**src/rtl/rob_req_arb.sv**
```systemverilog
`default_nettype none
// ============================================================================
//  Module   : rob_req_arb
//  Purpose  : Shares the single ROB request port among NREQ clients using a
//             round-robin grant. Each granted request is tagged with its source
//             index in the upper ROB ID bits and is registered toward the ROB.
//             In-order ROB responses are routed back to the client named by
//             those upper ID bits. Per-client outstanding counts stop a single
//             client from filling every ROB slot.
//  Ports    : clk, rst                      - clock, synchronous active-high reset
//             cli_req_val/addr/ID/param     - packed per-client request inputs
//             cli_req_ready                 - per-client accept (one-hot or zero)
//             rob_req_val/addr/ID/param     - registered request toward the ROB
//             rob_req_ready                 - ROB accept
//             rob_rsp_val/data/ID/param     - response from the ROB
//             rob_rsp_ready                 - always 1; clients must sink responses
//             cli_rsp_val                   - per-client response valid
//             cli_rsp_data/ID/param         - shared response payload
//             err                           - sticky protocol-error flag
//  Revision : 1.0 - initial release
// ============================================================================
module rob_req_arb #(
    parameter int NREQ      = 4,
    parameter int AWIDTH    = 32,
    parameter int DWIDTH    = 32,
    parameter int PWIDTH    = 8,
    parameter int IDWIDTH   = 8,
    parameter int MAX_OUTST = 8,
    localparam int SRCW     = $clog2(NREQ),
    localparam int CIDW     = IDWIDTH - SRCW,
    localparam int CNTW     = $clog2(MAX_OUTST + 1)
) (
    input  logic                     clk,
    input  logic                     rst,
    input  logic [NREQ-1:0]          cli_req_val,
    input  logic [NREQ*AWIDTH-1:0]   cli_req_addr,
    input  logic [NREQ*CIDW-1:0]     cli_req_ID,
    input  logic [NREQ*PWIDTH-1:0]   cli_req_param,
    output logic [NREQ-1:0]          cli_req_ready,
    output logic                     rob_req_val,
    output logic [AWIDTH-1:0]        rob_req_addr,
    output logic [IDWIDTH-1:0]       rob_req_ID,
    output logic [PWIDTH-1:0]        rob_req_param,
    input  logic                     rob_req_ready,
    input  logic                     rob_rsp_val,
    input  logic [DWIDTH-1:0]        rob_rsp_data,
    input  logic [IDWIDTH-1:0]       rob_rsp_ID,
    input  logic [PWIDTH-1:0]        rob_rsp_param,
    output logic                     rob_rsp_ready,
    output logic [NREQ-1:0]          cli_rsp_val,
    output logic [DWIDTH-1:0]        cli_rsp_data,
    output logic [CIDW-1:0]          cli_rsp_ID,
    output logic [PWIDTH-1:0]        cli_rsp_param,
    output logic                     err
);

    localparam logic [CNTW-1:0] c_max_cnt  = CNTW'(MAX_OUTST);
    localparam logic [SRCW-1:0] c_last_idx = SRCW'(NREQ - 1);

    // ------------------------------------------------------------------
    // State
    // ------------------------------------------------------------------
    logic [SRCW-1:0]    r_ptr;
    logic [CNTW-1:0]    r_cnt [NREQ];
    logic               r_val;
    logic [AWIDTH-1:0]  r_addr;
    logic [IDWIDTH-1:0] r_id;
    logic [PWIDTH-1:0]  r_param;
    logic               r_err;

    // ------------------------------------------------------------------
    // Combinational signals
    // ------------------------------------------------------------------
    logic               w_load_en;
    logic [NREQ-1:0]    w_elig;
    logic               w_any;
    logic [SRCW-1:0]    w_gidx;
    logic [SRCW-1:0]    w_ptr_nxt;
    logic [NREQ-1:0]    w_grant;
    logic [NREQ-1:0]    w_inc;
    logic [NREQ-1:0]    w_dec;
    logic [AWIDTH-1:0]  w_nxt_addr;
    logic [IDWIDTH-1:0] w_nxt_id;
    logic [PWIDTH-1:0]  w_nxt_param;
    logic [SRCW-1:0]    w_src;
    logic               w_src_nz;
    logic               w_rsp_ok;
    logic               w_rsp_bad;

    // The output register can take a new request when it is empty or its
    // current content is leaving this cycle.
    assign w_load_en = !r_val || rob_req_ready;

    // Eligibility looks only at the registered count, so a response this
    // cycle cannot unblock a saturated client until the next cycle.
    always_comb begin
        for (int i = 0; i < NREQ; i++) begin
            w_elig[i] = cli_req_val[i] && (r_cnt[i] < c_max_cnt);
        end
    end

    // Round-robin search starting at r_ptr, wrapping modulo NREQ.
    always_comb begin
        int              idx;
        logic [SRCW-1:0] sel;
        w_any  = 1'b0;
        w_gidx = '0;
        idx    = 0;
        sel    = '0;
        for (int k = 0; k < NREQ; k++) begin
            idx = (int'(r_ptr) + k) % NREQ;
            sel = idx[SRCW-1:0];
            if (!w_any && w_elig[sel]) begin
                w_any  = 1'b1;
                w_gidx = sel;
            end
        end
    end

    // Decode the winner and select its payload, tagging the ID with the
    // source index so the response can be routed back.
    always_comb begin
        w_grant     = '0;
        w_nxt_addr  = '0;
        w_nxt_id    = '0;
        w_nxt_param = '0;
        for (int i = 0; i < NREQ; i++) begin
            if (w_gidx == SRCW'(i)) begin
                w_grant[i]  = w_any;
                w_nxt_addr  = cli_req_addr[i*AWIDTH +: AWIDTH];
                w_nxt_id    = {SRCW'(i), cli_req_ID[i*CIDW +: CIDW]};
                w_nxt_param = cli_req_param[i*PWIDTH +: PWIDTH];
            end
        end
    end

    assign w_ptr_nxt     = (w_gidx == c_last_idx) ? '0 : w_gidx + 1'b1;
    assign w_inc         = w_load_en ? w_grant : '0;
    assign cli_req_ready = (w_load_en && !rst) ? w_grant : '0;

    // ------------------------------------------------------------------
    // Response routing
    // ------------------------------------------------------------------
    assign w_src = rob_rsp_ID[IDWIDTH-1 -: SRCW];

    // Non-zero count of the addressed client; stays 0 for a source index
    // beyond NREQ-1, which folds the out-of-range case into the same check.
    always_comb begin
        w_src_nz = 1'b0;
        for (int i = 0; i < NREQ; i++) begin
            if (w_src == SRCW'(i)) begin
                w_src_nz = (r_cnt[i] != '0);
            end
        end
    end

    assign w_rsp_ok  = rob_rsp_val && w_src_nz;
    assign w_rsp_bad = rob_rsp_val && !w_src_nz;

    always_comb begin
        for (int i = 0; i < NREQ; i++) begin
            w_dec[i]       = w_rsp_ok && (w_src == SRCW'(i));
            cli_rsp_val[i] = w_dec[i] && !rst;
        end
    end

    assign cli_rsp_data  = rst ? '0 : rob_rsp_data;
    assign cli_rsp_ID    = rst ? '0 : rob_rsp_ID[CIDW-1:0];
    assign cli_rsp_param = rst ? '0 : rob_rsp_param;
    assign rob_rsp_ready = 1'b1;

    // ------------------------------------------------------------------
    // Output register and pointer
    // ------------------------------------------------------------------
    always_ff @(posedge clk) begin
        if (rst) begin
            r_val   <= 1'b0;
            r_addr  <= '0;
            r_id    <= '0;
            r_param <= '0;
            r_ptr   <= '0;
        end else if (w_load_en) begin
            if (w_any) begin
                r_val   <= 1'b1;
                r_addr  <= w_nxt_addr;
                r_id    <= w_nxt_id;
                r_param <= w_nxt_param;
                r_ptr   <= w_ptr_nxt;
            end else begin
                r_val   <= 1'b0;
            end
        end
    end

    // Outstanding counters; a grant and a response for the same client in
    // one cycle cancel out.
    always_ff @(posedge clk) begin
        for (int i = 0; i < NREQ; i++) begin
            if (rst) begin
                r_cnt[i] <= '0;
            end else if (w_inc[i] && !w_dec[i]) begin
                r_cnt[i] <= r_cnt[i] + 1'b1;
            end else if (w_dec[i] && !w_inc[i]) begin
                r_cnt[i] <= r_cnt[i] - 1'b1;
            end
        end
    end

    always_ff @(posedge clk) begin
        if (rst) begin
            r_err <= 1'b0;
        end else if (w_rsp_bad) begin
            r_err <= 1'b1;
        end
    end

    assign rob_req_val   = r_val;
    assign rob_req_addr  = r_addr;
    assign rob_req_ID    = r_id;
    assign rob_req_param = r_param;
    assign err           = r_err;

endmodule
`default_nettype wire

```
**config.mk**
```make
export PLATFORM = ihp-sg13g2
export DESIGN_NAME = rob_req_arb
export DESIGN_NICKNAME = d
export VERILOG_FILES = /design/src/rtl/rob_req_arb.sv
export SDC_FILE = /design/constraint.sdc
export NUM_CORES = 1
export LEC_CHECK = 0
export BUFFER_PORTS_ARGS = -buffer_cell sg13g2_buf_2
export CAP_MARGIN = 20
export CORE_AREA = 17 17 212 215
export CTS_CLUSTER_DIAMETER = 40
export CTS_CLUSTER_SIZE = 5
export DETAILED_ROUTE_END_ITERATION = 8
export DIE_AREA = 0 0 229 232
export PLACE_DENSITY = 0.6
export SYNTH_ARGS = -nofsm -noshare
export SYNTH_HDL_FRONTEND = slang
export SYNTH_SLANG_ARGS = --single-unit
export TNS_END_PERCENT = 10
```
**constraint.sdc**
```tcl
create_clock -name clk -period 3.15 [get_ports clk]
set_input_delay 0.315 -clock clk [delete_from_list [all_inputs] [get_ports clk]]
set_output_delay 0.315 -clock clk [all_outputs]
set_load 0.005 [all_outputs]
```
==> results of run 1 <==
==> final cells by class <==
cell class	instances	area (um2)	area share [%]
clock buffer	17	749.3	5.566
clock inverter	12	65.32	0.4852
inverter	13	72.58	0.5391
multi-input combinational	460	5258	39.06
sequential	68	3331	24.74
tie	69	500.8	3.720
timing repair buffer	394	3485	25.89
==> stage by stage <==
| step | cell area (um2) | std cells | hold slack (ns) | setup slack, ns | util, % |
|---|---|---|---|---|---|
| after floorplan | 9879 | 660 | 0.2682 | 1.814 | - |
| after global placement | 12650 | 1004 | 0.2696 | 1.039 | 33.75 |
| after detailed placement | 12650 | 1004 | 0.2720 | 1.024 | 33.75 |
| after CTS | 13460 | 1033 | 0.1730 | 1.177 | 35.92 |
| after global routing | 13460 | 1033 | 0.1758 | 1.027 | 35.92 |
| final | 13460 | 1033 | 0.1897 | 1.226 | 35.92 |
==> worst max-delay path: stages (launching register included) <==
cell      delay (ns)
dfrbpq_1        0.22
nand2b_1        0.17
a221oi_1        0.10
o21ai_1         0.17
buf_1           0.25
buf_1           0.26
buf_1           0.25
mux2_1          0.22
a22oi_1         0.09
nand2_1         0.06
==> cell families (layout without fill, tap and decap cells) <==
family | count (synthesis) | after routing | share of synthesized area (%)
AO/OA/AOI/OAI | 98 | 98 | 11.19
XOR/XNOR | 1 | 1 | 0.1547
buffers and inverters | 63 | 436 | 8.411
flip-flops | 68 | 68 | 35.50
multiplexers | 103 | 103 | 20.34
other | 1 | 69 | 0.07734
AND/OR/NAND/NOR | 258 | 258 | 24.32
==> metal layers <==
layer | up-vias | track usage [%]
Metal5 | - | 0
Metal4 | 0 | 0
Metal3 | 79 | 12.17
Metal2 | 2478 | 16.51
Metal1 | 2939 | -
==> report_power, final <==
part | internal (W) | total, W | switching [W]
sequential | 0.00130 | 0.00133 | 0.0000376
clock | 0.000770 | 0.00111 | 0.000334
combinational | 0.000349 | 0.000631 | 0.000282
total | 0.00241 | 0.00307 | 0.000654
==> registers in the layout, indices dropped and copies added, names as in the netlist <==
register	cells
r_ptr	2
err	1
rob_req_param	8
rob_req_val	1
rob_req_ID	8
rob_req_addr	32
r_cnt	16
==> final timing paths <==
| check | startpoint | end | slack, ns | depth (start not counted) |
|---|---|---|---|---|
| max | r_cnt[1][3] | rob_req_addr[13] | 1.23 | 9 |
| min reg2reg | rob_req_addr[18] | rob_req_addr[18] | 0.28 | 2 |
| min | rst | rob_req_val | 0.19 | 2 |
| max reg2reg | r_cnt[1][3] | rob_req_addr[13] | 1.23 | 9 |
==> layout by cell type, fill, tap and decap left out, types with 9 or more instances in the layout <==
| master | synthesis | routed |
|---|---|---|
| buf_2 | 22 | 345 |
| nor2b_1 | 53 | 53 |
| o21ai_1 | 13 | 13 |
| mux2_1 | 101 | 101 |
| nand2_1 | 107 | 107 |
| inv_1 | 12 | 24 |
| a22oi_1 | 53 | 53 |
| tiehi | 1 | 69 |
| a21oi_1 | 17 | 17 |
| nor2_1 | 25 | 25 |
| buf_1 | 9 | 49 |
| dfrbpq_1 | 68 | 68 |
| buf_16 | 1 | 16 |
| nand3_1 | 9 | 9 |
==> out/results.tsv, run 1 <==
metric	value	unit
clock-pin transition on the worst setup and hold timing paths	0.03	ns
Max VDD drop	0.002987	V
post-CTS setup buffer count	0	
PwrDens	228.1	nW/um2
Max Clock Skew	0.004189	ns
crit path DAT	2.10	ns
Fillers	2480	
Seq/Total Area, Yosys	35.50	%
Final Power	0.003070	W
first drt pass iteration count	4	
I/O pin count	345	
mapped cell area	9386	um2
violated checks	max-fanout violations	
CP Data Required Time	3.33	ns
RSZ-0062 raised after global routing	false	
final setup violation count	0	
Slew Viols, Final	0	
number of nets in the final layout	1263	
area leader, netlist	dfrbpq_1	
Vert. Die Dim	232	um
Max Fclk	0.5198	GHz
Worst Hold Class	in2reg	
syn avg cell area	15.85	um2
setup TNS	0	ns
DIE AREA	53130	um2
max-fanout violation count	1	
core box area	37480	um2
critical-path maximum fanout	8	
number of global-route vias before repair	6004	
min Tclk post-route	1.924	ns
Clock Path Buffers	2	
Metal4 routed WL	430	um
clock latency on the worst-skew pair	0.29	ns
Worst-Margin Slew	0.5746	ns
area grow syn2layout	43.44	%
Initial Util	25.04	%
hold-fix buffers at CTS	0	
Max-Slew Margin vs Limit	77.08	%
Worst Setup End Kind	register	
diode count	0	
# Taps	0	
Max Used Layer	Metal4	
Root Buffer	buf_8	
post-cts resize count	0	
max_cap viols	0	
Synth top area share	35.50	%
Yosys warnings	1	
DP Wirelength	24660	um
Final Hold Viols	0	
fin crit share	61.07	%
ANT nets after route	0	
Yosys reg bits	68	
Synth cell types	39	
Clock H-tree levels	4	
Leakage	1579	nW
Post-synth top cells	nand2_1 (107), mux2_1 (101), dfrbpq_1 (68), a22oi_1 (53), nor2b_1 (53)	
most common cell in the synthesized netlist	nand2_1	
Vias	5496	
fraction of layout cells with a size suffix above 1	36.59	%
GRT Overall Usage	7.079	%
total grt overflow	0	
Metal3 wire length	13180	um
outcome	complete, but fails checks	
die width	229	um
Via density	5.320	
largest net degree at the start of global routing	17	
Worst setup SP type	register	
placer's final routability congestion estimate	0.6179	
FP Rows	51	
DRC	0	
CTS buffer count	17	
CTS tree	built	
clk sinks	68	
wl on Metal2	15690	um
post-DR wirelength/cell	28.36	um
port buffer count	343	
Area contributors post-synth	dfrbpq_1 (35%), mux2_1 (20%), nand2_1 (8.3%), a22oi_1 (6.1%), nor2b_1 (5.1%)	
drt initial violations	347	
global-route wire length before repair	42570	um
initial antenna violation count	0	
Primary FF master, synth	dfrbpq_1	
critical path class	reg2reg	
WL final	29300	um
Post-Syn Instances	592	
Power figures use the tool's default switching activity.
==> inputs of run 2 (changes only) <==
--- a/config.mk
+++ b/config.mk
@@ -12,7 +12,7 @@
 export CTS_CLUSTER_SIZE = 5
 export DETAILED_ROUTE_END_ITERATION = 8
 export DIE_AREA = 0 0 229 232
-export PLACE_DENSITY = 0.6
+export PLACE_DENSITY = 0.61
 export SYNTH_ARGS = -nofsm -noshare
 export SYNTH_HDL_FRONTEND = slang
 export SYNTH_SLANG_ARGS = --single-unit
==> constraint.sdc (replaced) <==
create_clock -name clk -period 1.55 [get_ports clk]
set_input_delay 0.155 -clock clk [delete_from_list [all_inputs] [get_ports clk]]
set_output_delay 0.155 -clock clk [all_outputs]
set_load 0.005 [all_outputs]
==> out/results.tsv, run 2 (same netlist as run 1, synthesis figures left out) <==
metric	value	unit	change
reg2reg path depth	9		unchanged
placer's final routability congestion estimate	0.6352		+2.8%
CTS buffer count	17		unchanged
violated checks	max-fanout violations		
Vias	5715		+4.0%
drt initial violations	338		-2.6%
outcome	complete, but fails checks		
first drt pass iteration count	4		unchanged
worst-path cell chain	nor2b_2, a221oi_1, o21ai_1, buf_8, buf_8, buf_1, mux2_1, a22oi_1, nand2_1		
Final Power	0.006377	W	+110%
RSZ-0062 raised after global routing	true		
clock latency on the worst-skew pair	0.30	ns	about the same
max_cap viols	0		unchanged
core box area	37480	um2	unchanged
final setup violation count	0		unchanged
most common cell after layout, fill and taps aside	buf_2		
Leakage	1561	nW	-1.1%
GRT Overall Usage	7.297	%	+0.22 points
Worst setup SP type	register		
critical path class	reg2reg		
global-route wire length before repair	43690	um	+2.6%
fraction of layout cells with a size suffix above 1	39.08	%	+2.5 points
Max Fclk	0.6767	GHz	+30%
largest net degree at the start of global routing	17		unchanged
post-DR wirelength/cell	28.58	um	+0.77%
Final Cell Area	13990	um2	+3.9%
Max Clock Skew	0.004304	ns	+0.0001145 ns
Crit-path slowest cell	dfrbpq_2		
Clock Path Buffers	2		unchanged
Root Buffer	buf_8		
clock-pin transition on the worst setup and hold timing paths	0.03	ns	about the same
die width	229	um	unchanged
max-fanout violation count	1		unchanged
Initial Util	25.04	%	unchanged
placed cell area	13020	um2	+2.9%
CP Data Required Time	1.73	ns	-1.60 ns
Max-Slew Margin vs Limit	88.69	%	+12 points
Worst-Margin Slew	0.2835	ns	-0.2911 ns
crit path DAT	1.65	ns	-0.45 ns
clk sinks	68		unchanged
number of nets in the final layout	1292		+2.3%
Clock H-tree levels	4		unchanged
Via density	5.381		+1.1%
Critical Path End	rob_req_addr[28]		
Slew Viols, Final	0		unchanged
Hold Crit Start	rst		
number of global-route vias before repair	6107		+1.7%
DRC	0		unchanged
port buffer count	343		unchanged
initial antenna violation count	0		unchanged
hold-fix buffers at CTS	0		unchanged
R2R Path Start	r_cnt[0][3]		
Crit. Startpoint	r_cnt[0][3]		
Final Hold Viols	0		unchanged
min Tclk post-route	1.478	ns	-0.4459 ns
CTS tree	built		
Worst Hold Class	in2reg		
max reg flops	32		unchanged
DIE AREA	53130	um2	unchanged
Vert. Die Dim	232	um	unchanged
most frequent cells in the layout	buf_2 (358), nand2_1 (107), mux2_1 (101)		
fin crit share	95.34	%	+34 points
# Taps	0		unchanged
CP dominant cell by count	buf_8		
reg-to-reg endpoint	rob_req_addr[28]		
diode count	0		unchanged
WL final	30360	um	+3.6%
FP Rows	51		unchanged
Worst Setup End Kind	register		
Max VDD drop	0.007843	V	+160%
slowest stage delay, CP	0.21	ns	-0.05 ns
I/O pin count	345		unchanged
total grt overflow	0		unchanged
PwrDens	455.8	nW/um2	+100%
DP Wirelength	25500	um	+3.4%
area grow syn2layout	49.06	%	
ANT nets after route	0		unchanged
critical-path maximum fanout	7		-1
R2R Setup Slk	0.07	ns	-1.15 ns
## run 2: cell count changes in the layout (fill, tap and decap cells not counted), moves of 2 or more
cell      change
buf_8        +16
buf_1         -2
dfrbpq_2      +3
dfrbpq_1      -3
buf_4         +2
buf_2        +13
## run 2: worst min-delay path by stage
stage / end / slack [ns] / cells after the start
after CTS: rob_req_val / 0.05 / 2
after global routing: rob_req_val / 0.06 / 2
after global placement: rob_req_addr[1] / 0.27 / 2
after floorplan: rob_req_ID[0] / 0.27 / 2
final: rob_req_val / 0.07 / 2
after detailed placement: rob_req_addr[11] / 0.27 / 2
## run 2: metrics by stage
stage / setup WS, ns / hold WS [ns] / instances / utilization, % / setup TNS (ns)
4_1_cts: -0.03317 / 0.04870 / 1055 / 36.93 / -0.03317
3_5_place_dp: -0.03891 / 0.2736 / 1026 / 34.74 / -0.2326
5_1_grt: -0.01732 / 0.05735 / 1062 / 37.33 / -0.02945
2_1_floorplan: 0.3013 / 0.2682 / 660 / - / 0
6_report: 0.07216 / 0.07435 / 1062 / 37.33 / 0
3_3_place_gp: -0.03616 / 0.2695 / 1026 / 34.74 / -0.1566
## run 2: what timing repair did
action,in CTS,in global routing
setup buffers,0,7
pin swaps,2,8
gates resized for setup,4,21
setup endpoints to repair,18,45
## run 2: layout make-up
cell class,instances,area [um2]
Fill cell,2439,23490
Tie cell,69,500.8
Inverter,13,74.39
Sequential cell,68,3337
Clock buffer,17,749.3
Clock inverter,12,65.32
Multi-Input combinational cell,460,5269
Timing Repair Buffer,423,3995
## run 2: critical path: cells and delay by family, from the launching register on
kind	cells	cell delay [ns]
multiplexers	1	0.18
AO/OA/AOI/OAI	3	0.44
AND/OR/NAND/NOR	2	0.18
buffers and inverters	3	0.34
flip-flops	1	0.21
## run 2: report_power, final
group | internal (W) | switching, W | total (W)
registers | 0.00263 | 0.0000737 | 0.00271
logic | 0.000821 | 0.000606 | 0.00143
clock network | 0.00157 | 0.000674 | 0.00224
total | 0.00502 | 0.00135 | 0.00638
## run 2: metal layers
layer | global-route usage, % | up-vias | wire (um)
Metal1 | - | 3002 | -
Metal2 | 17.22 | 2609 | 15930
Metal3 | 12.38 | 104 | 13660
Metal4 | 0 | 0 | 760
Metal5 | 0 | - | 0
==> inputs of run 3 (changes only) <==
--- a/config.mk
+++ b/config.mk
@@ -7,12 +7,13 @@
 export LEC_CHECK = 0
 export BUFFER_PORTS_ARGS = -buffer_cell sg13g2_buf_2
 export CAP_MARGIN = 20
-export CORE_AREA = 17 17 212 215
+export CORE_AREA = 17 17 168 171
 export CTS_CLUSTER_DIAMETER = 40
 export CTS_CLUSTER_SIZE = 5
 export DETAILED_ROUTE_END_ITERATION = 8
-export DIE_AREA = 0 0 229 232
-export PLACE_DENSITY = 0.61
+export DIE_AREA = 0 0 185 188
+export PLACE_DENSITY = 0.89
+export SKIP_LAST_GASP = 1
 export SYNTH_ARGS = -nofsm -noshare
 export SYNTH_HDL_FRONTEND = slang
 export SYNTH_SLANG_ARGS = --single-unit
==> out/results.tsv, run 3 (same netlist as run 1, synthesis figures left out) <==
metric	value	unit	change
outcome	complete, but fails checks		
violated checks	max-fanout violations		
number of global-route vias before repair	5945		-2.7%
Metal2 Track Usage GR	26.81	%	+9.6 points
crit path DAT	1.34	ns	-0.31 ns
placer's final routability congestion estimate	0.6239		-1.8%
Metal4 Track Usage GR	0.1252	%	+0.13 points
post-DR wirelength/cell	27.04	um	-5.4%
Final Power	0.006291	W	-1.4%
WL final	28320	um	-6.7%
Final Hold Viols	0		unchanged
# Taps	0		unchanged
Worst setup SP type	register		
Max-Slew Margin vs Limit	88.37	%	-0.32 points
port buffer count	343		unchanged
most common cell after layout, fill and taps aside	buf_2		
Initial Util	41.19	%	+16 points
CTS buffer count	17		unchanged
area grow syn2layout	46.55	%	
clock latency on the worst-skew pair	0.29	ns	about the same
fin crit share	96.53	%	+1.2 points
GRT Overall Usage	10.42	%	+3.1 points
final setup violation count	0		unchanged
I/O pin count	345		unchanged
Hold Crit Start	rob_rsp_val		
Metal3 GRT Util	15.79	%	+3.4 points
diode count	0		unchanged
first drt pass iteration count	5		+1
max-fanout violation count	1		unchanged
DP Wirelength	24080	um	-5.6%
Clock H-tree levels	4		unchanged
initial antenna violation count	0		unchanged
DP Cell Count	1017		-0.88%
Vias	5661		-0.94%
largest net degree at the start of global routing	17		unchanged
Clock Path Buffers	2		unchanged
R2R Path Start	r_cnt[1][3]		
PwrDens	457.3	nW/um2	+0.34%
Worst-Margin Slew	0.2915	ns	+0.008020 ns
busiest grt layer	Metal2		
FP Rows	40		-22%
CTS tree	built		
reg2reg path depth	8		-1
critical path class	reg2out		
Via density	5.407		+0.47%
global-route wire length before repair	41460	um	-5.1%
RSZ-0062 raised after global routing	true		
clk sinks	68		unchanged
min Tclk post-route	1.496	ns	+0.01839 ns
Worst Hold Class	in2reg		
Slew Viols, Final	0		unchanged
final cell count without fillers	1047		-1.4%
number of nets in the final layout	1277		-1.2%
Max VDD drop	0.01046	V	+33%
core box area	22790	um2	-39%
Vert. Die Dim	188	um	-19%
max reg flops	32		unchanged
Root Buffer	buf_8		
critical-path maximum fanout	6		-1
max_cap viols	0		unchanged
most frequent cells in the layout	buf_2 (353), nand2_1 (107), mux2_1 (101)		
die width	185	um	-19%
Max Clock Skew	0.004766	ns	+0.0004619 ns
CP Data Required Time	1.39	ns	-0.34 ns
Crit. Startpoint	r_cnt[1][3]		
clock-pin transition on the worst setup and hold timing paths	0.03	ns	about the same
Worst Setup End Kind	primary output		
Max Fclk	0.6683	GHz	-1.2%
drt initial violations	342		+1.2%
Leakage	667.5	nW	-57%
ANT nets after route	0		unchanged
fraction of layout cells with a size suffix above 1	38.49	%	-0.59 points
hold path cells	3		+1
DRC	0		unchanged
total grt overflow	0		unchanged
DIE AREA	34780	um2	-35%
-- run 3: cell types whose count changed in the layout (fill, tap and decap cells not counted), sizes merged --
cell	previous run	this run
buf	440	425
-- run 3: path summary, 6_finish.rpt --
check / to / slack (ns)
worst max-delay path: cli_req_ready[3] / 0.05
worst min-delay path: err / 0.11
worst max register to register: r_cnt[3][2] / 0.07
worst min register to register: rob_req_addr[14] / 0.28
-- run 3: worst max-delay path: stages (launching register included) --
cell and delay [ns]:
dfrbpq_1 0.23, nand2b_2 0.16, buf_1 0.09, nand2_1 0.05, a221oi_1 0.29, and2_1 0.15, buf_2 0.08
-- run 3: report_power, final --
part,total [W],internal (W),switching (W)
registers,0.00272,0.00263,0.0000827
logic,0.00136,0.000772,0.000584
clock network,0.00222,0.00156,0.000653
total,0.00629,0.00497,0.00132
-- run 3: layout make-up --
type	instances	area, um2
inverter	13	74.39
clock buffer	17	749.3
tie	69	500.8
sequential	68	3333
fill	1235	9034
timing repair buffer	408	3769
multi-input combinational	460	5264
clock inverter	12	65.32
-- run 3: timing repair --
action                                  4_1_cts  5_1_grt
endpoints found under the setup margin        0       45
setup buffers                                 0        1
hold buffers                                  0        0
resized for setup                             0        7
-- run 3: layer usage --
layer   wire (um)  share of wire (%)  vias to the layer above
Metal5          0                  0                        -
Metal1          -                  -                     2976
Metal3      11480                 41                      141
Metal2      16020                 57                     2544
Metal4        812                2.9                        0
-- run 3: per-stage QoR --
step                      hold WS, ns  TNS (ns)  setup slack (ns)  util [%]  cell area [um2]
after detailed placement       0.2743         0           0.03314     56.67            12910
after CTS                     0.09385         0          0.008067     60.25            13730
after floorplan                0.2682         0            0.3013         -             9879
after global placement         0.2692         0           0.09292     56.67            12910
final                          0.1063         0           0.05377     60.36            13760
after global routing           0.1046  -0.04541          -0.01656     60.36            13760
